This design was run with modified .lib files in place of the original ASAP7 PDK's. Gate delays, capacitances and power were changed (see the excerpt below), so these are not the results of the original ASAP7. The PDK's .lef, .gds and wire RC files are unchanged.

===== config.mk =====
export PLATFORM = asap7
export DESIGN_NAME = alu_sequencer
export DESIGN_NICKNAME = d
export VERILOG_FILES = /design/src/rtl/alu_pkg.sv /design/src/rtl/alu_sequencer.sv
export SDC_FILE = /design/constraint.sdc
export NUM_CORES = 1
export LEC_CHECK = 0
export BC_NLDM_LIB_FILES = /design/modified/asap7sc7p5t_AO_RVT_FF_nldm_211120.lib /design/modified/asap7sc7p5t_INVBUF_RVT_FF_nldm_220122.lib /design/modified/asap7sc7p5t_OA_RVT_FF_nldm_211120.lib /design/modified/asap7sc7p5t_SIMPLE_RVT_FF_nldm_211120.lib /design/modified/asap7sc7p5t_SEQ_RVT_FF_nldm_220123.lib
export BUFFER_PORTS_ARGS = -buffer_cell BUFx2_ASAP7_75t_R
export CELL_PAD_IN_SITES_DETAIL_PLACEMENT = 1
export CELL_PAD_IN_SITES_GLOBAL_PLACEMENT = 1
export CORE_AREA = 1.2 1.2 11.5 11.7
export CORNER = BC
export DETAILED_ROUTE_END_ITERATION = 12
export DIE_AREA = 0 0 12.7 12.9
export PLACE_DENSITY = 0.93
export REMOVE_ABC_BUFFERS = 1
export SLEW_MARGIN = 15
export SYNTH_ARGS = -nofsm -noshare
export SYNTH_HDL_FRONTEND = slang
export SYNTH_SLANG_ARGS = --single-unit

===== constraint.sdc =====
# times in ps, capacitances in fF
create_clock -name clk -period 260 [get_ports clk]
set_clock_uncertainty 10 [all_clocks]
set_input_delay 52 -clock clk [delete_from_list [all_inputs] [get_ports clk]]
set_output_delay 52 -clock clk [all_outputs]
set_load 0.5 [all_outputs]

===== src/rtl/alu_pkg.sv =====
// Opcodes, destination select and sequencer state encoding shared by the
// 16-bit ALU and its sequencer.
package alu_pkg;

    localparam logic [3:0] OP_SHL  = 4'h0;
    localparam logic [3:0] OP_SHR  = 4'h1;
    localparam logic [3:0] OP_ADD  = 4'h2;
    localparam logic [3:0] OP_SUB  = 4'h3;
    localparam logic [3:0] OP_AND  = 4'h4;
    localparam logic [3:0] OP_OR   = 4'h5;
    localparam logic [3:0] OP_XOR  = 4'h6;
    localparam logic [3:0] OP_ZT   = 4'h7;
    localparam logic [3:0] OP_PCZ  = 4'h8;
    localparam logic [3:0] OP_PCZB = 4'h9;
    localparam logic [3:0] OP_NOP  = 4'hF;

    localparam logic DEST_W = 1'b0;
    localparam logic DEST_M = 1'b1;

    typedef enum logic [1:0] {
        ST_IDLE = 2'd0,
        ST_EXEC = 2'd1,
        ST_WB   = 2'd2
    } seq_state_e;

    // Opcodes 8..F never write back: they only test flags or do nothing.
    function automatic logic is_ctrl_op(input logic [3:0] op);
        return op[3];
    endfunction

endpackage


===== src/rtl/alu_sequencer.sv =====
// Multi-cycle controller in front of the ALU: latches one instruction, runs it
// for one EXEC cycle, retires the result to W or a memory write port.
module alu_sequencer
    import alu_pkg::*;
#(
    parameter int WIDTH = 16
) (
    input  logic             clk,
    input  logic             reset,
    input  logic             issue_valid,
    output logic             issue_ready,
    input  logic [3:0]       issue_op,
    input  logic             issue_dest,
    input  logic [WIDTH-1:0] issue_mem,
    output logic [3:0]       alu_op,
    output logic [WIDTH-1:0] alu_mem,
    output logic [WIDTH-1:0] alu_wreg,
    output logic             alu_carry_in,
    output logic             alu_zero_in,
    input  logic [WIDTH-1:0] alu_result,
    input  logic             alu_carry_out,
    input  logic             alu_zero_out,
    input  logic             alu_skip,
    output logic [WIDTH-1:0] wreg_q,
    output logic             flag_c,
    output logic             flag_z,
    output logic             mem_wr_valid,
    input  logic             mem_wr_ready,
    output logic [WIDTH-1:0] mem_wr_data,
    output logic             pc_skip,
    output logic             done
);

    seq_state_e       state_q, state_d;
    logic [3:0]       op_q, op_d;
    logic             dest_q, dest_d;
    logic [WIDTH-1:0] mem_q, mem_d;
    logic [WIDTH-1:0] wreg_d;
    logic             c_q, c_d;
    logic             z_q, z_d;
    logic             wr_valid_q, wr_valid_d;
    logic [WIDTH-1:0] wr_data_q, wr_data_d;
    logic             pc_skip_q, pc_skip_d;
    logic             done_q, done_d;

    always_ff @(posedge clk) begin
        if (reset) begin
            state_q    <= ST_IDLE;
            op_q       <= '0;
            dest_q     <= 1'b0;
            mem_q      <= '0;
            wreg_q     <= '0;
            c_q        <= 1'b0;
            z_q        <= 1'b0;
            wr_valid_q <= 1'b0;
            wr_data_q  <= '0;
            pc_skip_q  <= 1'b0;
            done_q     <= 1'b0;
        end else begin
            state_q    <= state_d;
            op_q       <= op_d;
            dest_q     <= dest_d;
            mem_q      <= mem_d;
            wreg_q     <= wreg_d;
            c_q        <= c_d;
            z_q        <= z_d;
            wr_valid_q <= wr_valid_d;
            wr_data_q  <= wr_data_d;
            pc_skip_q  <= pc_skip_d;
            done_q     <= done_d;
        end
    end

    always_comb begin
        state_d    = state_q;
        op_d       = op_q;
        dest_d     = dest_q;
        mem_d      = mem_q;
        wreg_d     = wreg_q;
        c_d        = c_q;
        z_d        = z_q;
        wr_valid_d = wr_valid_q;
        wr_data_d  = wr_data_q;
        pc_skip_d  = 1'b0;
        done_d     = 1'b0;

        case (state_q)
            ST_IDLE: begin
                if (issue_valid) begin
                    op_d    = issue_op;
                    dest_d  = issue_dest;
                    mem_d   = issue_mem;
                    state_d = ST_EXEC;
                end
            end
            ST_EXEC: begin
                // The ALU already passes flags through for ops that preserve them.
                c_d = alu_carry_out;
                z_d = alu_zero_out;
                if (is_ctrl_op(op_q)) begin
                    pc_skip_d = alu_skip && (op_q == OP_PCZ || op_q == OP_PCZB);
                    done_d    = 1'b1;
                    state_d   = ST_IDLE;
                end else if (dest_q == DEST_W) begin
                    wreg_d  = alu_result;
                    done_d  = 1'b1;
                    state_d = ST_IDLE;
                end else begin
                    wr_data_d  = alu_result;
                    wr_valid_d = 1'b1;
                    state_d    = ST_WB;
                end
            end
            ST_WB: begin
                if (mem_wr_ready) begin
                    wr_valid_d = 1'b0;
                    done_d     = 1'b1;
                    state_d    = ST_IDLE;
                end
            end
            default: state_d = ST_IDLE;
        endcase
    end

    assign issue_ready  = (state_q == ST_IDLE);
    assign alu_op       = (state_q == ST_EXEC) ? op_q : OP_NOP;
    assign alu_mem      = mem_q;
    assign alu_wreg     = wreg_q;
    assign alu_carry_in = c_q;
    assign alu_zero_in  = z_q;
    assign flag_c       = c_q;
    assign flag_z       = z_q;
    assign mem_wr_valid = wr_valid_q;
    assign mem_wr_data  = wr_data_q;
    assign pc_skip      = pc_skip_q;
    assign done         = done_q;

endmodule

===== asap7_excerpts/config.mk =====
# Some lines of asap7/config.mk
# The design's config.mk overrides what is set with ?=.
export DONT_USE_CELLS          = *x1p*_ASAP7* *xp*_ASAP7*
export DONT_USE_CELLS          += SDF* ICG*
export IO_PLACER_H             ?= M4
export IO_PLACER_V             ?= M5
export MIN_ROUTING_LAYER       ?= M2
export MIN_CLK_ROUTING_LAYER   ?= M4
export MAX_ROUTING_LAYER       ?= M7

===== asap7_excerpts/tech.lef =====
# Some lines of asap7/lef/asap7_tech_1x_201209.lef
LAYER M1
  TYPE ROUTING ;
  DIRECTION VERTICAL ;
  PITCH 0.036 ;
  WIDTH 0.018 ;
END M1
LAYER M2
  TYPE ROUTING ;
  DIRECTION HORIZONTAL ;
  WIDTH 0.018 ;
  PITCH 0.045 0.036 ;
END M2
LAYER M3
  TYPE ROUTING ;
  DIRECTION VERTICAL ;
  PITCH 0.036 ;
  WIDTH 0.018 ;
END M3
LAYER M4
  TYPE ROUTING ;
  DIRECTION HORIZONTAL ;
  PITCH 0.048 ;
  WIDTH 0.024 ;
END M4
LAYER M5
  TYPE ROUTING ;
  DIRECTION VERTICAL ;
  PITCH 0.048 ;
  WIDTH 0.024 ;
END M5
LAYER M6
  TYPE ROUTING ;
  DIRECTION HORIZONTAL ;
  PITCH 0.064 ;
  WIDTH 0.032 ;
END M6
LAYER M7
  TYPE ROUTING ;
  DIRECTION VERTICAL ;
  PITCH 0.064 ;
  WIDTH 0.032 ;
  TYPE ROUTING ;
  DIRECTION VERTICAL ;
END M7
# Some lines of asap7/lef/asap7sc7p5t_28_R_1x_220121a.lef
SITE asap7sc7p5t
  CLASS CORE ;
  SIZE 0.054 BY 0.270 ;
END asap7sc7p5t

===== asap7_excerpts/setRC.tcl =====
# Some lines of asap7/setRC.tcl
# kohm/um and fF/um, for estimates until the routed wires are extracted.
set_layer_rc -layer M2 -resistance 4.62311E-02 -capacitance 1.84542E-01
set_layer_rc -layer M3 -resistance 3.63251E-02 -capacitance 1.53955E-01
set_layer_rc -layer M4 -resistance 2.03083E-02 -capacitance 1.89434E-01
set_layer_rc -layer M5 -resistance 1.93005E-02 -capacitance 1.71593E-01
set_layer_rc -layer M6 -resistance 1.18619E-02 -capacitance 1.76146E-01
set_layer_rc -layer M7 -resistance 1.25311E-02 -capacitance 1.47030E-01
set_wire_rc -signal -resistance 3.23151E-02 -capacitance 1.73323E-01
set_wire_rc -clock -resistance 5.13971E-02 -capacitance 1.44549E-01

===== asap7_excerpts/modified/cells.lib =====
/* Modified .lib (not the original ASAP7 values) */
/* An excerpt, not the whole library; the values are the modified ones that the flow read. Cells:
   for some kinds of gate, the type with the most total area after synthesis of run 1. It also
   covers part of the worst setup path after synthesis of run 1. Some of that path's arcs have their
   delay table, with only the index points near the path's slews and loads. Where several tables fit
   an arc's edges, the slowest sets its delay; tables that set no delay on this path are left out.
   The other tables are samples, cut to their first index points. All files have the units and
   conditions of the first. Other cells, attributes and tables are omitted. */
/* /design/modified/asap7sc7p5t_AO_RVT_FF_nldm_211120.lib (modified) */
library (asap7sc7p5t_AO_RVT_FF_nldm_211120) {
  delay_model : table_lookup;
  capacitive_load_unit (1,ff);
  leakage_power_unit : "1pW";
  time_unit : "1ps";
  voltage_unit : "1V";
  nom_voltage : 0.77;
  lu_table_template (delay_template_7x7_x1) {
    variable_1 : input_net_transition;
    variable_2 : total_output_net_capacitance;
  }
  cell (AO21x2_ASAP7_75t_R) {
    area : 0.10206;
    leakage_power () {
      value : 132.075;
    }
    pin (Y) {
      direction : output;
      function : "(A1 * A2) + (B)";
      timing () {
        related_pin : "A1";
        timing_sense : positive_unate;
        timing_type : combinational;
        cell_rise (delay_template_7x7_x1) {
          index_1 ("5, 10");
          index_2 ("1.44, 2.88, 5.76");
          values ( \
            "16.9283, 19.7884, 24.7162", \
            "17.9752, 20.8348, 25.7561" \
          );
        }
      }
    }
    pin (A1) {
      direction : input;
      capacitance : 0.731169;
      rise_capacitance : 0.731169;
      fall_capacitance : 0.72323;
    }
    pin (A2) {
      direction : input;
      capacitance : 0.749958;
      rise_capacitance : 0.749869;
      fall_capacitance : 0.749958;
    }
    pin (B) {
      direction : input;
      capacitance : 0.750257;
      rise_capacitance : 0.741767;
      fall_capacitance : 0.750257;
    }
  }
}
/* /design/modified/asap7sc7p5t_INVBUF_RVT_FF_nldm_220122.lib (modified) */
library (asap7sc7p5t_INVBUF_RVT_FF_nldm_211120) {
  lu_table_template (delay_template_7x7_x1) {
    variable_1 : input_net_transition;
    variable_2 : total_output_net_capacitance;
  }
  power_lut_template (power_template_7x7_x1) {
    variable_1 : input_transition_time;
    variable_2 : total_output_net_capacitance;
  }
  cell (BUFx2_ASAP7_75t_R) {
    area : 0.0729;
    leakage_power () {
      value : 80.0203;
    }
    pin (Y) {
      direction : output;
      function : "A";
      internal_power () {
        related_pin : "A";
        rise_power (power_template_7x7_x1) {
          index_1 ("5, 10");
          index_2 ("1.44, 2.88, 5.76");
          values ( \
            "0.277128, 0.289774, 0.303197", \
            "0.268832, 0.279845, 0.292623" \
          );
        }
      }
    }
    pin (A) {
      direction : input;
      capacitance : 0.55396;
      rise_capacitance : 0.55396;
      fall_capacitance : 0.553638;
    }
  }
  cell (BUFx6f_ASAP7_75t_R) {
    area : 0.1458;
    pin (Y) {
      direction : output;
      function : "A";
      timing () {
        related_pin : "A";
        timing_sense : positive_unate;
        timing_type : combinational;
        cell_rise (delay_template_7x7_x1) {
          index_1 ("40, 80");
          index_2 ("11.52, 23.04");
          values ( \
            "20.932, 25.7592", \
            "25.1227, 29.9575" \
          );
        }
      }
    }
    pin (A) {
      direction : input;
      capacitance : 1.27983;
      rise_capacitance : 1.27983;
      fall_capacitance : 1.27644;
    }
  }
  cell (INVx1_ASAP7_75t_R) {
    area : 0.04374;
    leakage_power () {
      value : 44.0319;
    }
    pin (Y) {
      direction : output;
      function : "!A";
      timing () {
        related_pin : "A";
        timing_sense : negative_unate;
        timing_type : combinational;
        cell_rise (delay_template_7x7_x1) {
          index_1 ("5, 10");
          index_2 ("0.72, 1.44, 2.88");
          values ( \
            "5.25102, 7.24765, 11.1574", \
            "6.74533, 8.94786, 12.84" \
          );
        }
      }
    }
    pin (A) {
      direction : input;
      capacitance : 0.704227;
      rise_capacitance : 0.704188;
      fall_capacitance : 0.704227;
    }
  }
}
/* /design/modified/asap7sc7p5t_OA_RVT_FF_nldm_211120.lib (modified) */
library (asap7sc7p5t_OA_RVT_FF_nldm_211120) {
  lu_table_template (delay_template_7x7_x1) {
    variable_1 : input_net_transition;
    variable_2 : total_output_net_capacitance;
  }
  power_lut_template (power_template_7x7_x1) {
    variable_1 : input_transition_time;
    variable_2 : total_output_net_capacitance;
  }
  cell (OA211x2_ASAP7_75t_R) {
    area : 0.11664;
    leakage_power () {
      value : 110.969;
    }
    pin (Y) {
      direction : output;
      function : "(A1 * B * C) + (A2 * B * C)";
      timing () {
        related_pin : "B";
        timing_sense : positive_unate;
        timing_type : combinational;
        when : "(A1 * A2 * C)";
        cell_fall (delay_template_7x7_x1) {
          index_1 ("10, 20");
          index_2 ("1.44, 2.88, 5.76");
          values ( \
            "33.6716, 37.2373, 42.921", \
            "37.5499, 41.1208, 46.8067" \
          );
        }
      }
      internal_power () {
        related_pin : "C";
        when : "(!A1 * A2 * B)";
        rise_power (power_template_7x7_x1) {
          index_1 ("5, 10");
          index_2 ("1.44, 2.88, 5.76");
          values ( \
            "0.241871, 0.248194, 0.257926", \
            "0.239628, 0.245737, 0.255553" \
          );
        }
      }
    }
    pin (A1) {
      direction : input;
      capacitance : 0.481638;
      rise_capacitance : 0.477609;
      fall_capacitance : 0.481638;
    }
    pin (A2) {
      direction : input;
      capacitance : 0.507673;
      rise_capacitance : 0.50736;
      fall_capacitance : 0.507673;
    }
    pin (B) {
      direction : input;
      capacitance : 0.388945;
      rise_capacitance : 0.388945;
      fall_capacitance : 0.382959;
    }
    pin (C) {
      direction : input;
      capacitance : 0.398062;
      rise_capacitance : 0.398062;
      fall_capacitance : 0.390836;
    }
  }
}
/* /design/modified/asap7sc7p5t_SIMPLE_RVT_FF_nldm_211120.lib (modified) */
library (asap7sc7p5t_SIMPLE_RVT_FF_nldm_250407) {
  lu_table_template (delay_template_7x7) {
    variable_1 : input_net_transition;
    variable_2 : total_output_net_capacitance;
  }
  cell (AND5x1_ASAP7_75t_R) {
    area : 0.11664;
    cell_leakage_power : 98.4308;
    leakage_power () {
      value : 98.4308;
    }
    pin (Y) {
      direction : output;
      function : "(A * B * C * D * E)";
      timing () {
        related_pin : "A";
        timing_sense : positive_unate;
        timing_type : combinational;
        cell_rise (delay_template_7x7) {
          index_1 ("5, 10, 20");
          index_2 ("5.76, 11.52, 23.04");
          values ( \
            "40.2368, 56.8071, 88.5008", \
            "41.4345, 57.9931, 89.7017", \
            "44.056, 60.6306, 92.3301" \
          );
        }
      }
    }
    pin (A) {
      direction : input;
      capacitance : 0.633675;
      rise_capacitance : 0.631584;
      fall_capacitance : 0.633675;
    }
    pin (B) {
      direction : input;
      capacitance : 0.583564;
      rise_capacitance : 0.583564;
      fall_capacitance : 0.572217;
    }
    pin (C) {
      direction : input;
      capacitance : 0.581981;
      rise_capacitance : 0.581981;
      fall_capacitance : 0.569623;
    }
    pin (D) {
      direction : input;
      capacitance : 0.58162;
      rise_capacitance : 0.58162;
      fall_capacitance : 0.568585;
    }
    pin (E) {
      direction : input;
      capacitance : 0.627654;
      rise_capacitance : 0.627654;
      fall_capacitance : 0.613645;
    }
  }
  cell (NAND2x1_ASAP7_75t_R) {
    area : 0.08748;
    cell_leakage_power : 113.185;
    leakage_power () {
      value : 113.185;
    }
    pin (Y) {
      direction : output;
      function : "(!A) + (!B)";
      timing () {
        related_pin : "B";
        timing_sense : negative_unate;
        timing_type : combinational;
        cell_fall (delay_template_7x7) {
          index_1 ("5, 10, 20");
          index_2 ("0.72, 1.44");
          values ( \
            "8.48297, 11.0381", \
            "10.3784, 13.4382", \
            "12.5692, 16.631" \
          );
        }
      }
    }
    pin (A) {
      direction : input;
      capacitance : 1.24083;
      rise_capacitance : 1.24083;
      fall_capacitance : 1.20211;
    }
    pin (B) {
      direction : input;
      capacitance : 1.24263;
      rise_capacitance : 1.24078;
      fall_capacitance : 1.24263;
    }
  }
  cell (NAND3x2_ASAP7_75t_R) {
    area : 0.2916;
    pin (Y) {
      direction : output;
      function : "(!A) + (!B) + (!C)";
      timing () {
        related_pin : "A";
        timing_sense : negative_unate;
        timing_type : combinational;
        cell_rise (delay_template_7x7) {
          index_1 ("20, 40, 80");
          index_2 ("5.76, 11.52, 23.04");
          values ( \
            "30.9967, 44.2999, 70.3938", \
            "40.559, 55.6659, 81.84", \
            "54.4295, 74.1295, 104.872" \
          );
        }
      }
    }
    pin (A) {
      direction : input;
      capacitance : 3.32476;
      rise_capacitance : 3.3131;
      fall_capacitance : 3.32476;
    }
    pin (B) {
      direction : input;
      capacitance : 3.24408;
      rise_capacitance : 3.24408;
      fall_capacitance : 3.14085;
    }
    pin (C) {
      direction : input;
      capacitance : 3.00989;
      rise_capacitance : 3.00989;
      fall_capacitance : 2.89803;
    }
  }
  cell (NOR2x1_ASAP7_75t_R) {
    area : 0.08748;
    cell_leakage_power : 43.1205;
    leakage_power () {
      value : 43.1205;
    }
    pin (Y) {
      direction : output;
      function : "(!A * !B)";
      timing () {
        related_pin : "A";
        timing_sense : negative_unate;
        timing_type : combinational;
        cell_rise (delay_template_7x7) {
          index_1 ("5, 10");
          index_2 ("0.72, 1.44");
          values ( \
            "9.12969, 11.6715", \
            "10.7696, 13.3926" \
          );
        }
      }
    }
    pin (A) {
      direction : input;
      capacitance : 0.871552;
      rise_capacitance : 0.8422;
      fall_capacitance : 0.871552;
    }
    pin (B) {
      direction : input;
      capacitance : 0.883352;
      rise_capacitance : 0.883352;
      fall_capacitance : 0.881784;
    }
  }
  cell (OR5x1_ASAP7_75t_R) {
    area : 0.11664;
    cell_leakage_power : 67.157;
    leakage_power () {
      value : 67.157;
    }
    pin (Y) {
      direction : output;
      function : "(A) + (B) + (C) + (D) + (E)";
      timing () {
        related_pin : "A";
        timing_sense : positive_unate;
        timing_type : combinational;
        cell_rise (delay_template_7x7) {
          index_1 ("5, 10");
          index_2 ("0.72, 1.44, 2.88");
          values ( \
            "18.5908, 21.9124, 27.94", \
            "20.9466, 24.2677, 30.3098" \
          );
        }
      }
    }
    pin (A) {
      direction : input;
      capacitance : 0.675135;
      rise_capacitance : 0.675135;
      fall_capacitance : 0.672869;
    }
    pin (B) {
      direction : input;
      capacitance : 0.621749;
      rise_capacitance : 0.60819;
      fall_capacitance : 0.621749;
    }
    pin (C) {
      direction : input;
      capacitance : 0.619364;
      rise_capacitance : 0.605147;
      fall_capacitance : 0.619364;
    }
    pin (D) {
      direction : input;
      capacitance : 0.619847;
      rise_capacitance : 0.604526;
      fall_capacitance : 0.619847;
    }
    pin (E) {
      direction : input;
      capacitance : 0.668362;
      rise_capacitance : 0.652065;
      fall_capacitance : 0.668362;
    }
  }
}
/* /design/modified/asap7sc7p5t_SEQ_RVT_FF_nldm_220123.lib (modified) */
library (asap7sc7p5t_SEQ_RVT_FF_nldm_220123) {
  lu_table_template (delay_template_7x7) {
    variable_1 : input_net_transition;
    variable_2 : total_output_net_capacitance;
  }
  power_lut_template (passive_power_template_7x1) {
    variable_1 : input_transition_time;
  }
  cell (DFFHQNx1_ASAP7_75t_R) {
    area : 0.2916;
    leakage_power () {
      value : 183.852;
    }
    pin (QN) {
      direction : output;
      function : "IQN";
      timing () {
        related_pin : "CLK";
        timing_sense : non_unate;
        timing_type : rising_edge;
        cell_fall (delay_template_7x7) {
          index_1 ("5, 10");
          index_2 ("5.76, 11.52");
          values ( \
            "56.4766, 73.0275", \
            "58.1885, 74.7229" \
          );
        }
      }
    }
    pin (CLK) {
      direction : input;
      capacitance : 0.50635;
      rise_capacitance : 0.501926;
      fall_capacitance : 0.50635;
      internal_power () {
        when : "(!D * !QN)";
        fall_power (passive_power_template_7x1) {
          index_1 ("5, 10");
          values ( \
            "0.773734, 0.767489" \
          );
        }
      }
    }
    pin (D) {
      direction : input;
      capacitance : 0.602709;
      rise_capacitance : 0.602709;
      fall_capacitance : 0.600678;
    }
    ff (IQN,IQNN) {
      clocked_on : "CLK";
      next_state : "!D";
    }
  }
}

# results with the modified .lib
==> The excerpt's cells in the synthesized netlist of run 1 <==
{ "synth_cells_by_type": {"columns": ["cell", "count", "area_um2"], "rows": [
  ["DFFHQNx1", 60, 17.496],
  ["OA211x2", 40, 4.666],
  ["BUFx2", 37, 2.697],
  ["INVx1", 57, 2.493],
  ["NAND2x1", 24, 2.100],
  ["AND5x1", 16, 1.866],
  ["OR5x1", 16, 1.866],
  ["NOR2x1", 17, 1.487],
  ["AO21x2", 10, 1.021],
  ["BUFx6f", 5, 0.729],
  ["NAND3x2", 1, 0.292],
  ["other types (13)", 27, 2.566],
  ["all cells", 310, 39.279]
]} }

==> Cell delays on the worst setup path before layout of run 1 <==
OpenSTA, ideal clock, no wires.
{ "synth_launch": {"path_kind": "reg2reg", "launch_clock_arrival_ps": 0.0} }
{ "synth_arcs": {"columns": ["cell", "arc", "edges", "input_transition_ps", "output_load_fF", "arc_delay_ps", "t_out_ps"], "rows": [
  ["DFFHQNx1", "CLK->QN", "rise->fall", 0.0, 6.53, 57.0, 57.0],
  ["NAND3x2", "A->Y", "fall->rise", 46.8, 7.39, 47.4, 104.4],
  ["BUFx6f", "A->Y", "rise->rise", 56.9, 12.41, 23.1, 127.4],
  ["NAND2x1", "B->Y", "rise->fall", 15.1, 0.38, 9.8, 137.3],
  ["OA211x2", "B->Y", "fall->fall", 12.9, 0.60, 32.7, 170.0]
]} }
{ "synth_capture": {"t_arrival_ps": 170.0, "required_ps": 237.4, "path_slack_ps": 67.5} }

# results with the modified .lib
==> impl_metrics.json, run 1 <==
{
  "status": "completed",
  "async_flop_share_pct": 0,
  "critical_path_class": "reg2out",
  "grt_pass1_vias": 3070,
  "drive_gt1_share_pct": 49.5,
  "die_w_um": 12.7,
  "postPlaceCellArea_um2": 47.4,
  "total_power_mw": 0.934,
  "clkSlewWorstSetupHoldPaths_ps": 21,
  "holdWs_ps": 21.2,
  "slew_violations": 0,
  "grt.overflow.total": 0,
  "switching_share_pct": 23.0,
  "synth_xor_xnor_area_share_pct": 0,
  "grt_pass1_wl_um": 1560,
  "place_hpwl_um": 755,
  "clock.fmax_mhz": 4040,
  "synthTopCellsByArea": "DFFHQNx1 (45%), OA211x2 (12%), BUFx2 (6.9%)",
  "cts_setup_buffers": 0,
  "syn_inst": 310,
  "cts_root_buffer": "BUFx2",
  "place_congestion": 0.534,
  "die_h_um": 12.9,
  "antenna_cells": 0,
  "cp.arrival_ps": 186,
  "synth_comb_area_leader": "simple AND/OR/NAND/NOR gates",
  "clock_path_buffers": 2,
  "postCtsHoldBufs": 0,
  "relSlewSlack_pct": 71.5,
  "p_clk_share_pct": 41.6,
  "syn_area_um2": 39.3,
  "pre_cts_ws_ps": 26.5,
  "io_buffers": 119,
  "track_usage_pct": 7.38,
  "setup.worst_path.end_class": "primary output",
  "tightest_slew_ps": 91.2,
  "p_int_mw": 0.719,
  "critPathMaxFanout": 12,
  "first_pass_iters": 4,
  "core_area_um2": 105,
  "yosysWarnings": 1,
  "synth.most_common_cell": "DFFHQNx1",
  "max-vdd-ir-drop_mv": 7.30,
  "drt_iter0_drc": 83,
  "leakage_nw": 35.2,
  "cp.required_ps": 198,
  "die_area_um2": 164,
  "yosysTopAreaCell": "DFFHQNx1",
  "routed_wirelength_um": 988,
  "vias": 3087,
  "pwr-share-comb_pct": 14.7,
  "finalSetupViolCount": 0,
  "drcViolationCount": 0,
  "final_nets": 449,
  "syn2layout_area_growth_pct": 26.3,
  "rows": 38,
  "synth-main-ff-cell": "DFFHQNx1",
  "avgSynthCellArea_um2": 0.127,
  "fin_crit_sh_pct": 95.2,
  "synth_commonest_cells": "DFFHQNx1 (60), INVx1 (57), OA211x2 (40)",
  "powerDensity_nw_per_um2": 18800,
  "ctsResizeCount": 0,
  "stdcell_area_um2": 49.6,
  "pwr-share-seq_pct": 43.7,
  "yosys.area_share.simple_pct": 22.5,
  "cap_violations": 0,
  "rsz0062_at_grt": "no",
  "io_pins": 120,
  "yosysSeqAreaShare_pct": 44.5,
  "hold_class": "in2reg",
  "n_fill_cell": 731,
  "fin_ws_ps": 12.5,
  "cts_sinks": 60,
  "grt_max_degree": 58,
  "power.switching_mw": 0.214,
  "start_util_pct": 37.5,
  "cts_tree": "built",
  "period_needed_ps": 248,
  "cts_max_level": 3,
  "viasPerCell": 6.35,
  "hold_viol": 0,
  "ant_nets": 0,
  "clk_latency_ps": 39,
  "cts_buffers": 9,
  "synthAdderAreaFrac_pct": 0,
  "synth-compound-area-share_pct": 16.8,
  "synth-seq-cells": 60,
  "cp-start-kind": "register",
  "avgRoutedWirePerCell_um": 2.03,
  "ys_types": 24,
  "synthDominantCellAreaShare_pct": 44.5
}
[power by group through the flow]
stage               Combinational [mW]  Clock [mW]  Sequential, mW
floorplan                       0.0690           0           0.426
global placement                 0.135           0           0.422
detailed placement               0.138           0           0.423
CTS                              0.138       0.390           0.408
global route                     0.144       0.403           0.409
finish                           0.137       0.388           0.408
[cells by family after synthesis]
group / after synthesis
DFF: 60
and+or+nand+nor: 87
AOI/OAI and AO/OA: 59
buffers and inverters: 104
[sequential cells by signal (all words and copies together), names as in the netlist]
signal        count
dest_q            1
pc_skip           1
mem_wr_valid      1
done              1
alu_carry_in      1
alu_zero_in       1
state_q           2
mem_wr_data      16
op_q              4
alu_wreg         16
alu_mem          16
[layer usage]
layer / GRT usage [%] / wire length [um] / share of wire [%] / vias up
M7: 0 / 0 / 0 / -
M2: 16.0 / 377 / 38 / 1567
M5: 2.56 / 38 / 3.8 / 0
M1: - / - / - / 1229
M6: 0 / 0 / 0 / 0
M3: 12.4 / 406 / 41 / 242
M4: 5.68 / 165 / 17 / 49
[area by class of cell]
cell class | instances | area, um^2 | area share, %
Tap cell | 76 | 2.22 | 4.47
Sequential cell | 60 | 17.5 | 35.3
Clock buffer | 12 | 1.97 | 3.97
Timing Repair Buffer | 130 | 9.70 | 19.5
Multi-Input combinational cell | 146 | 15.4 | 31.1
Inverter | 58 | 2.55 | 5.14
Clock inverter | 4 | 0.248 | 0.500
[worst max-delay path, cell delays in order, from the launching register on]
cell,delay (ps)
DFFHQNx1,55
INVx1,34
OR3x1,43
BUFx2,14
[stage by stage]
stage / TNS, ps / cells / utilization [%]
global placement: 0 / 470 / 45.3
finish: 0 / 486 / 47.4
detailed placement: 0 / 470 / 45.3
CTS: 0 / 486 / 47.4
global route: 0 / 486 / 47.4
floorplan: -2245 / 264 / -
[cell usage in the layout, fill, tap and decap left out]
master	Yosys	final
AND2x2	3	3
AND3x1	2	2
AND4x1	2	2
AND5x1	16	16
AO21x1	6	6
AO21x2	10	10
AOI211x1	1	1
AOI21x1	1	1
BUFx2	37	128
BUFx24	0	3
BUFx3	3	10
BUFx6f	5	1
DFFHQNx1	60	60
INVx1	57	57
INVx2	1	4
INVx3	0	1
NAND2x1	24	24
NAND3x2	1	1
NOR2x1	17	17
OA211x2	40	40
OA21x2	1	1
OR3x1	4	4
OR4x1	1	1
OR4x2	1	1
OR5x1	16	16
[path summary, 6_finish.rpt]
| check | startpoint | endpoint | slack [ps] | cells past startpoint |
|---|---|---|---|---|
| hold / removal | alu_skip | pc_skip$_SDFF_PP0_ | 21 | 3 |
| setup / recovery | op_q[3]$_SDFFE_PP0P_ | alu_op[3] | 12 | 3 |
| hold reg to reg | mem_wr_valid$_SDFFE_PP0P_ | mem_wr_valid$_SDFFE_PP0P_ | 37 | 1 |
| setup reg to reg | op_q[3]$_SDFFE_PP0P_ | alu_wreg[5]$_SDFFE_PP0P_ | 30 | 3 |
(Power assumes the default switching activity.)
==> inputs of run 2 (changes only) <==
--- a/config.mk
+++ b/config.mk
@@ -5,17 +5,20 @@
 export SDC_FILE = /design/constraint.sdc
 export NUM_CORES = 1
 export LEC_CHECK = 0
+export ABC_AREA = 1
 export BC_NLDM_LIB_FILES = /design/modified/asap7sc7p5t_AO_RVT_FF_nldm_211120.lib /design/modified/asap7sc7p5t_INVBUF_RVT_FF_nldm_220122.lib /design/modified/asap7sc7p5t_OA_RVT_FF_nldm_211120.lib /design/modified/asap7sc7p5t_SIMPLE_RVT_FF_nldm_211120.lib /design/modified/asap7sc7p5t_SEQ_RVT_FF_nldm_220123.lib
 export BUFFER_PORTS_ARGS = -buffer_cell BUFx2_ASAP7_75t_R
 export CELL_PAD_IN_SITES_DETAIL_PLACEMENT = 1
 export CELL_PAD_IN_SITES_GLOBAL_PLACEMENT = 1
-export CORE_AREA = 1.2 1.2 11.5 11.7
+export CORE_AREA = 1.2 1.2 11.9 12.1
 export CORNER = BC
 export DETAILED_ROUTE_END_ITERATION = 12
-export DIE_AREA = 0 0 12.7 12.9
+export DIE_AREA = 0 0 13.1 13.3
 export PLACE_DENSITY = 0.93
+export RECOVER_POWER = 100
 export REMOVE_ABC_BUFFERS = 1
 export SLEW_MARGIN = 15
 export SYNTH_ARGS = -nofsm -noshare
 export SYNTH_HDL_FRONTEND = slang
 export SYNTH_SLANG_ARGS = --single-unit
+export TNS_END_PERCENT = 10
# results with the modified .lib
==> run 2 against run 1 <==
Against the previous run: design area grew 5.1%; global-route usage shrank 0.87 points; largest cell class unchanged; clock power shrank 34%.
==> impl_metrics.json, run 2 <==
{
  "cp-start-kind": "register",
  "viasPerCell": 5.47,
  "drcViolationCount": 0,
  "syn_inst": 361,
  "ys_types": 19,
  "m4_usage_pct": 4.77,
  "finalSetupViolCount": 0,
  "yosysSeqAreaShare_pct": 41.0,
  "critPathLaunch": "state_q[1]$_SDFFE_PP0P_",
  "cts_setup_buffers": 0,
  "io_pins": 120,
  "routed_wirelength_um": 916,
  "cp.arrival_ps": 260,
  "rows": 39,
  "multi_input_area_um2": 17.4,
  "drive_gt1_share_pct": 38.4,
  "yosysWarnings": 1,
  "status": "completed",
  "clock_path_buffers": 2,
  "synthDominantCellAreaShare_pct": 41.0,
  "final_nets": 505,
  "dp_cells": 528,
  "yosys.area_share.simple_pct": 20.4,
  "yosysTopAreaCell": "DFFHQNx1",
  "avgSynthCellArea_um2": 0.118,
  "p_clk_share_pct": 31.1,
  "ant_nets": 0,
  "start_util_pct": 38.1,
  "rsz0062_at_grt": "no",
  "pwr-share-seq_pct": 49.4,
  "grt_max_degree": 38,
  "core_area_um2": 112,
  "vias": 2963,
  "worst-r2r-cell-count": 6,
  "cts_sinks": 60,
  "cts_buffers": 9,
  "drt_iter0_drc": 30,
  "crit_chain": "INVx4 -> NOR2x1 -> AND2x6 -> INVx2 -> OAI21x1 -> NOR2x2",
  "worst_r2r_startpoint": "state_q[1]$_SDFFE_PP0P_",
  "hold_class": "in2reg",
  "fin_crit_sh_pct": 93.2,
  "setup.worst_path.end_class": "register",
  "n_fill_cell": 829,
  "critical_path_class": "reg2reg",
  "leakage_nw": 34.0,
  "p_int_mw": 0.611,
  "use_m3_pct": 13.0,
  "grt.overflow.total": 0,
  "avgRoutedWirePerCell_um": 1.69,
  "synthAdderAreaFrac_pct": 0,
  "pwr-share-comb_pct": 19.4,
  "place_congestion": 0.513,
  "power.switching_mw": 0.209,
  "die_area_um2": 174,
  "synth-seq-cells": 60,
  "crit_path_end": "mem_wr_data[10]$_SDFFE_PP0P_",
  "die_w_um": 13.1,
  "grt_pass1_vias": 3052,
  "powerDensity_nw_per_um2": 15700,
  "switching_share_pct": 25.5,
  "ctsResizeCount": 0,
  "cts_max_level": 3,
  "r2r_end": "mem_wr_data[10]$_SDFFE_PP0P_",
  "syn_area_um2": 42.6,
  "first_pass_iters": 3,
  "globalRoute.busiestLayer": "M3",
  "hold_viol": 0,
  "regArea_um2": 17.5,
  "cts_root_buffer": "BUFx4",
  "track_usage_pct": 6.51,
  "postCtsHoldBufs": 0,
  "tightest_slew_ps": 142,
  "cp.required_ps": 278,
  "total_power_mw": 0.820,
  "min_delay_path_depth": 2,
  "fin_cells": 542,
  "clk_latency_ps": 39,
  "ff2ff_setup_slack_ps": 18,
  "grt_pass1_wl_um": 1460,
  "clock.fmax_mhz": 4130,
  "synth-main-ff-cell": "DFFHQNx1",
  "final_common_cell": "BUFx2",
  "synthTopCellsByArea": "DFFHQNx1 (41%), OAI21x1 (13%), INVx1 (9.9%)",
  "synth_commonest_cells": "INVx1 (97), DFFHQNx1 (60), OAI21x1 (49)",
  "clkSlewWorstSetupHoldPaths_ps": 14,
  "critPathMaxFanout": 19,
  "period_needed_ps": 242,
  "cap_violations": 0,
  "cts_tree": "built",
  "syn2layout_area_growth_pct": 22.2,
  "io_buffers": 119,
  "critPathSlowestCell": "DFFHQNx1",
  "async_flop_share_pct": 0,
  "layout.cells.most_common_list": "BUFx2 (122), INVx1 (96), DFFHQNx1 (60), OAI21x1 (49), NOR2x1 (47)",
  "critPathMaxStageDelay_ps": 66,
  "synth_xor_xnor_area_share_pct": 0,
  "die_h_um": 13.3,
  "synth.most_common_cell": "INVx1",
  "max-vdd-ir-drop_mv": 4.61,
  "place_hpwl_um": 752,
  "synth_comb_area_leader": "simple AND/OR/NAND/NOR gates",
  "synth-compound-area-share_pct": 20.4,
  "m2_usage_pct": 11.9,
  "relSlewSlack_pct": 55.6,
  "slew_violations": 0,
  "antenna_cells": 0
}
run 2: worst min path at each step:
stage	from	endpoint	slack (ps)
after floorplan	op_q[2]$_SDFFE_PP0P_	pc_skip$_SDFF_PP0_	36
final	alu_skip	pc_skip$_SDFF_PP0_	10
after detailed placement	op_q[2]$_SDFFE_PP0P_	pc_skip$_SDFF_PP0_	37
after global placement	op_q[2]$_SDFFE_PP0P_	pc_skip$_SDFF_PP0_	38
after global routing	alu_skip	pc_skip$_SDFF_PP0_	9
after CTS	alu_skip	pc_skip$_SDFF_PP0_	10
run 2: logic make-up after synthesis:
kind of cell,after synthesis
buffers and inverters,134
AO/OA/AOI/OAI,76
AND/OR/NAND/NOR,91
flip-flops,60
run 2: cell type report:
cell class / count / share of cell area (%)
Timing Repair Buffer: 124 / 17.7
Clock inverter: 2 / 0.252
Multi-Input combinational cell: 167 / 33.4
Inverter: 99 / 8.45
Sequential cell: 60 / 33.6
Clock buffer: 12 / 2.35
Tap cell: 78 / 4.36
run 2: stage by stage:
step / cell area, um^2 / util (%) / setup WS (ps) / hold slack, ps / TNS (ps)
floorplan: 39.4 / - / -47.6 / 35.5 / -2349
global placement: 51.0 / 45.5 / 57.9 / 37.8 / 0
detailed placement: 51.0 / 45.5 / 53.8 / 37.3 / 0
CTS: 52.3 / 46.7 / 24.9 / 9.90 / 0
global route: 52.1 / 46.5 / 8.18 / 8.63 / 0
finish: 52.1 / 46.5 / 17.7 / 10.5 / 0
run 2: power by group through the flow:
stage,clock network (mW),logic [mW],registers [mW]
finish,0.255,0.159,0.405
global route,0.268,0.169,0.406
CTS,0.257,0.163,0.406
detailed placement,0,0.162,0.417
global placement,0,0.158,0.417
floorplan,0,0.110,0.416
run 2: layer usage:
layer	vias up	wire length (um)	part of all wire, %
M1	1243	-	-
M2	1492	314	34
M3	170	418	46
M4	58	139	15
M5	0	42	4.6
M6	0	0	0
M7	-	0	0
run 2: critical path: cells and delay by family (launching register included):
| kind | cells | cell delay (ps) |
|---|---|---|
| flip-flops | 1 | 66 |
| AND/OR/NAND/NOR | 3 | 78 |
| AO/OA/AOI/OAI | 1 | 19 |
| buffers and inverters | 2 | 49 |
==> inputs of run 3 (changes only) <==
--- a/config.mk
+++ b/config.mk
@@ -5,15 +5,14 @@
 export SDC_FILE = /design/constraint.sdc
 export NUM_CORES = 1
 export LEC_CHECK = 0
-export ABC_AREA = 1
 export BC_NLDM_LIB_FILES = /design/modified/asap7sc7p5t_AO_RVT_FF_nldm_211120.lib /design/modified/asap7sc7p5t_INVBUF_RVT_FF_nldm_220122.lib /design/modified/asap7sc7p5t_OA_RVT_FF_nldm_211120.lib /design/modified/asap7sc7p5t_SIMPLE_RVT_FF_nldm_211120.lib /design/modified/asap7sc7p5t_SEQ_RVT_FF_nldm_220123.lib
 export BUFFER_PORTS_ARGS = -buffer_cell BUFx2_ASAP7_75t_R
 export CELL_PAD_IN_SITES_DETAIL_PLACEMENT = 1
 export CELL_PAD_IN_SITES_GLOBAL_PLACEMENT = 1
-export CORE_AREA = 1.2 1.2 11.9 12.1
+export CORE_AREA = 1.2 1.2 11.5 11.7
 export CORNER = BC
 export DETAILED_ROUTE_END_ITERATION = 12
-export DIE_AREA = 0 0 13.1 13.3
+export DIE_AREA = 0 0 12.7 12.9
 export PLACE_DENSITY = 0.93
 export RECOVER_POWER = 100
 export REMOVE_ABC_BUFFERS = 1
# results with the modified .lib
==> run 3 against run 2 <==
Against the previous run: maximum frequency decreased by 2.1%; core utilization increased by 0.71 points; non-clock buffer count rose by 6; global-route usage grew 0.87 points; design area fell by 5.1%; critical path type is now reg2out.
==> impl_metrics.json, run 3 (synthesized netlist as in run 1, its figures left out) <==
{
  "max-vdd-ir-drop_mv": 7.80,
  "cp-start-kind": "register",
  "fin_cells": 486,
  "stdcell_area_um2": 49.5,
  "cts_tree": "built",
  "worst_r2r_startpoint": "state_q[0]$_SDFFE_PP0P_",
  "clkSlewWorstSetupHoldPaths_ps": 21,
  "vias": 3106,
  "grt_pass1_vias": 3070,
  "avgRoutedWirePerCell_um": 2.03,
  "track_usage_pct": 7.38,
  "hold_class": "in2reg",
  "holdWs_ps": 21.2,
  "routed_wirelength_um": 989,
  "tightest_slew_ps": 133,
  "core_area_um2": 105,
  "worst-r2r-cell-count": 4,
  "rows": 38,
  "r2r_end": "alu_mem[4]$_SDFFE_PP0P_",
  "min_delay_path_depth": 3,
  "drt_iter0_drc": 85,
  "grt_pass1_wl_um": 1560,
  "grt.overflow.total": 0,
  "n_fill_cell": 735,
  "final_common_cell": "BUFx2",
  "grt_max_degree": 58,
  "postCtsHoldBufs": 0,
  "cts_root_buffer": "BUFx2",
  "clock.fmax_mhz": 4040,
  "ff2ff_setup_slack_ps": 18,
  "first_pass_iters": 4,
  "cts_max_level": 3,
  "antenna_cells": 0,
  "finalSetupViolCount": 0,
  "regArea_um2": 17.5,
  "total_power_mw": 0.933,
  "status": "completed",
  "period_needed_ps": 247,
  "clk_latency_ps": 39,
  "die_area_um2": 164,
  "drive_gt1_share_pct": 49.3,
  "dp_cells": 470,
  "place_congestion": 0.534,
  "relSlewSlack_pct": 58.4,
  "fin_crit_sh_pct": 95.2,
  "clock_path_buffers": 2,
  "io_buffers": 119,
  "powerDensity_nw_per_um2": 18900,
  "place_hpwl_um": 755,
  "hold_viol": 0,
  "hold_start": "alu_skip",
  "fin_ws_ps": 12.6,
  "ctsResizeCount": 0,
  "final_nets": 449,
  "setup.worst_path.end_class": "primary output",
  "leakage_nw": 35.0,
  "critical_path_class": "reg2out",
  "postPlaceCellArea_um2": 47.4,
  "viasPerCell": 6.39,
  "drcViolationCount": 0,
  "cp.required_ps": 198,
  "slew_violations": 0,
  "multi_input_area_um2": 15.4,
  "ant_nets": 0,
  "cts_sinks": 60,
  "cts_buffers": 9,
  "cts_setup_buffers": 0,
  "rsz0062_at_grt": "no",
  "io_pins": 120,
  "syn2layout_area_growth_pct": 25.9,
  "die_h_um": 12.9,
  "start_util_pct": 37.5,
  "critPathMaxFanout": 12,
  "layout.cells.most_common_list": "BUFx2 (133), DFFHQNx1 (60), INVx1 (58), OA211x2 (40), NAND2x1 (24)",
  "cp.arrival_ps": 185,
  "hold_path_end": "pc_skip$_SDFF_PP0_",
  "die_w_um": 12.7,
  "cap_violations": 0,
  "pre_cts_ws_ps": 26.5
}
run 3: how the worst max path moves through the flow:
| stage | start | end | depth (start not counted) | slack, ps |
|---|---|---|---|---|
| 4_1_cts | op_q[3]$_SDFFE_PP0P_ | alu_op[3] | 3 | 10 |
| 3_3_place_gp | op_q[3]$_SDFFE_PP0P_ | alu_wreg[5]$_SDFFE_PP0P_ | 3 | 34 |
| 6_report | op_q[3]$_SDFFE_PP0P_ | alu_op[3] | 3 | 13 |
| 2_1_floorplan | state_q[0]$_SDFFE_PP0P_ | alu_mem[0]$_SDFFE_PP0P_ | 3 | -72 |
| 3_5_place_dp | op_q[3]$_SDFFE_PP0P_ | alu_wreg[1]$_SDFFE_PP0P_ | 3 | 26 |
| 5_1_grt | op_q[3]$_SDFFE_PP0P_ | alu_op[3] | 3 | 3 |
run 3: where the power goes:
part / leakage (nW) / switching (mW) / internal [mW] / total (mW)
Clock: 1.82 / 0.138 / 0.250 / 0.388
Sequential: 11.9 / 0.0141 / 0.394 / 0.408
Combinational: 21.3 / 0.0616 / 0.0748 / 0.136
run 3: layout make-up:
cell class,instances,area share (%)
tap,76,4.48
sequential,60,35.4
timing repair buffer,130,19.3
clock buffer,12,3.98
inverter,58,5.13
multi-input combinational,146,31.2
clock inverter,4,0.501
run 3: through the flow:
stage	utilization (%)	setup TNS, ps
detailed placement	45.3	0
finish	47.2	0
floorplan	-	-2245
global route	47.2	0
global placement	45.3	0
CTS	47.4	0
run 3: critical path: stages (launching register included):
cell and delay [ps]:
DFFHQNx1 55, INVx1 34, OR3x1 43, BUFx2 14
run 3: layer usage:
metal	global-route usage, %	vias to the layer above	routed length, um
M2	16.0	1598	381
M3	12.4	227	406
M5	2.56	0	40
M1	-	1229	-
M7	0	-	0
M4	5.68	52	161
M6	0	0	0
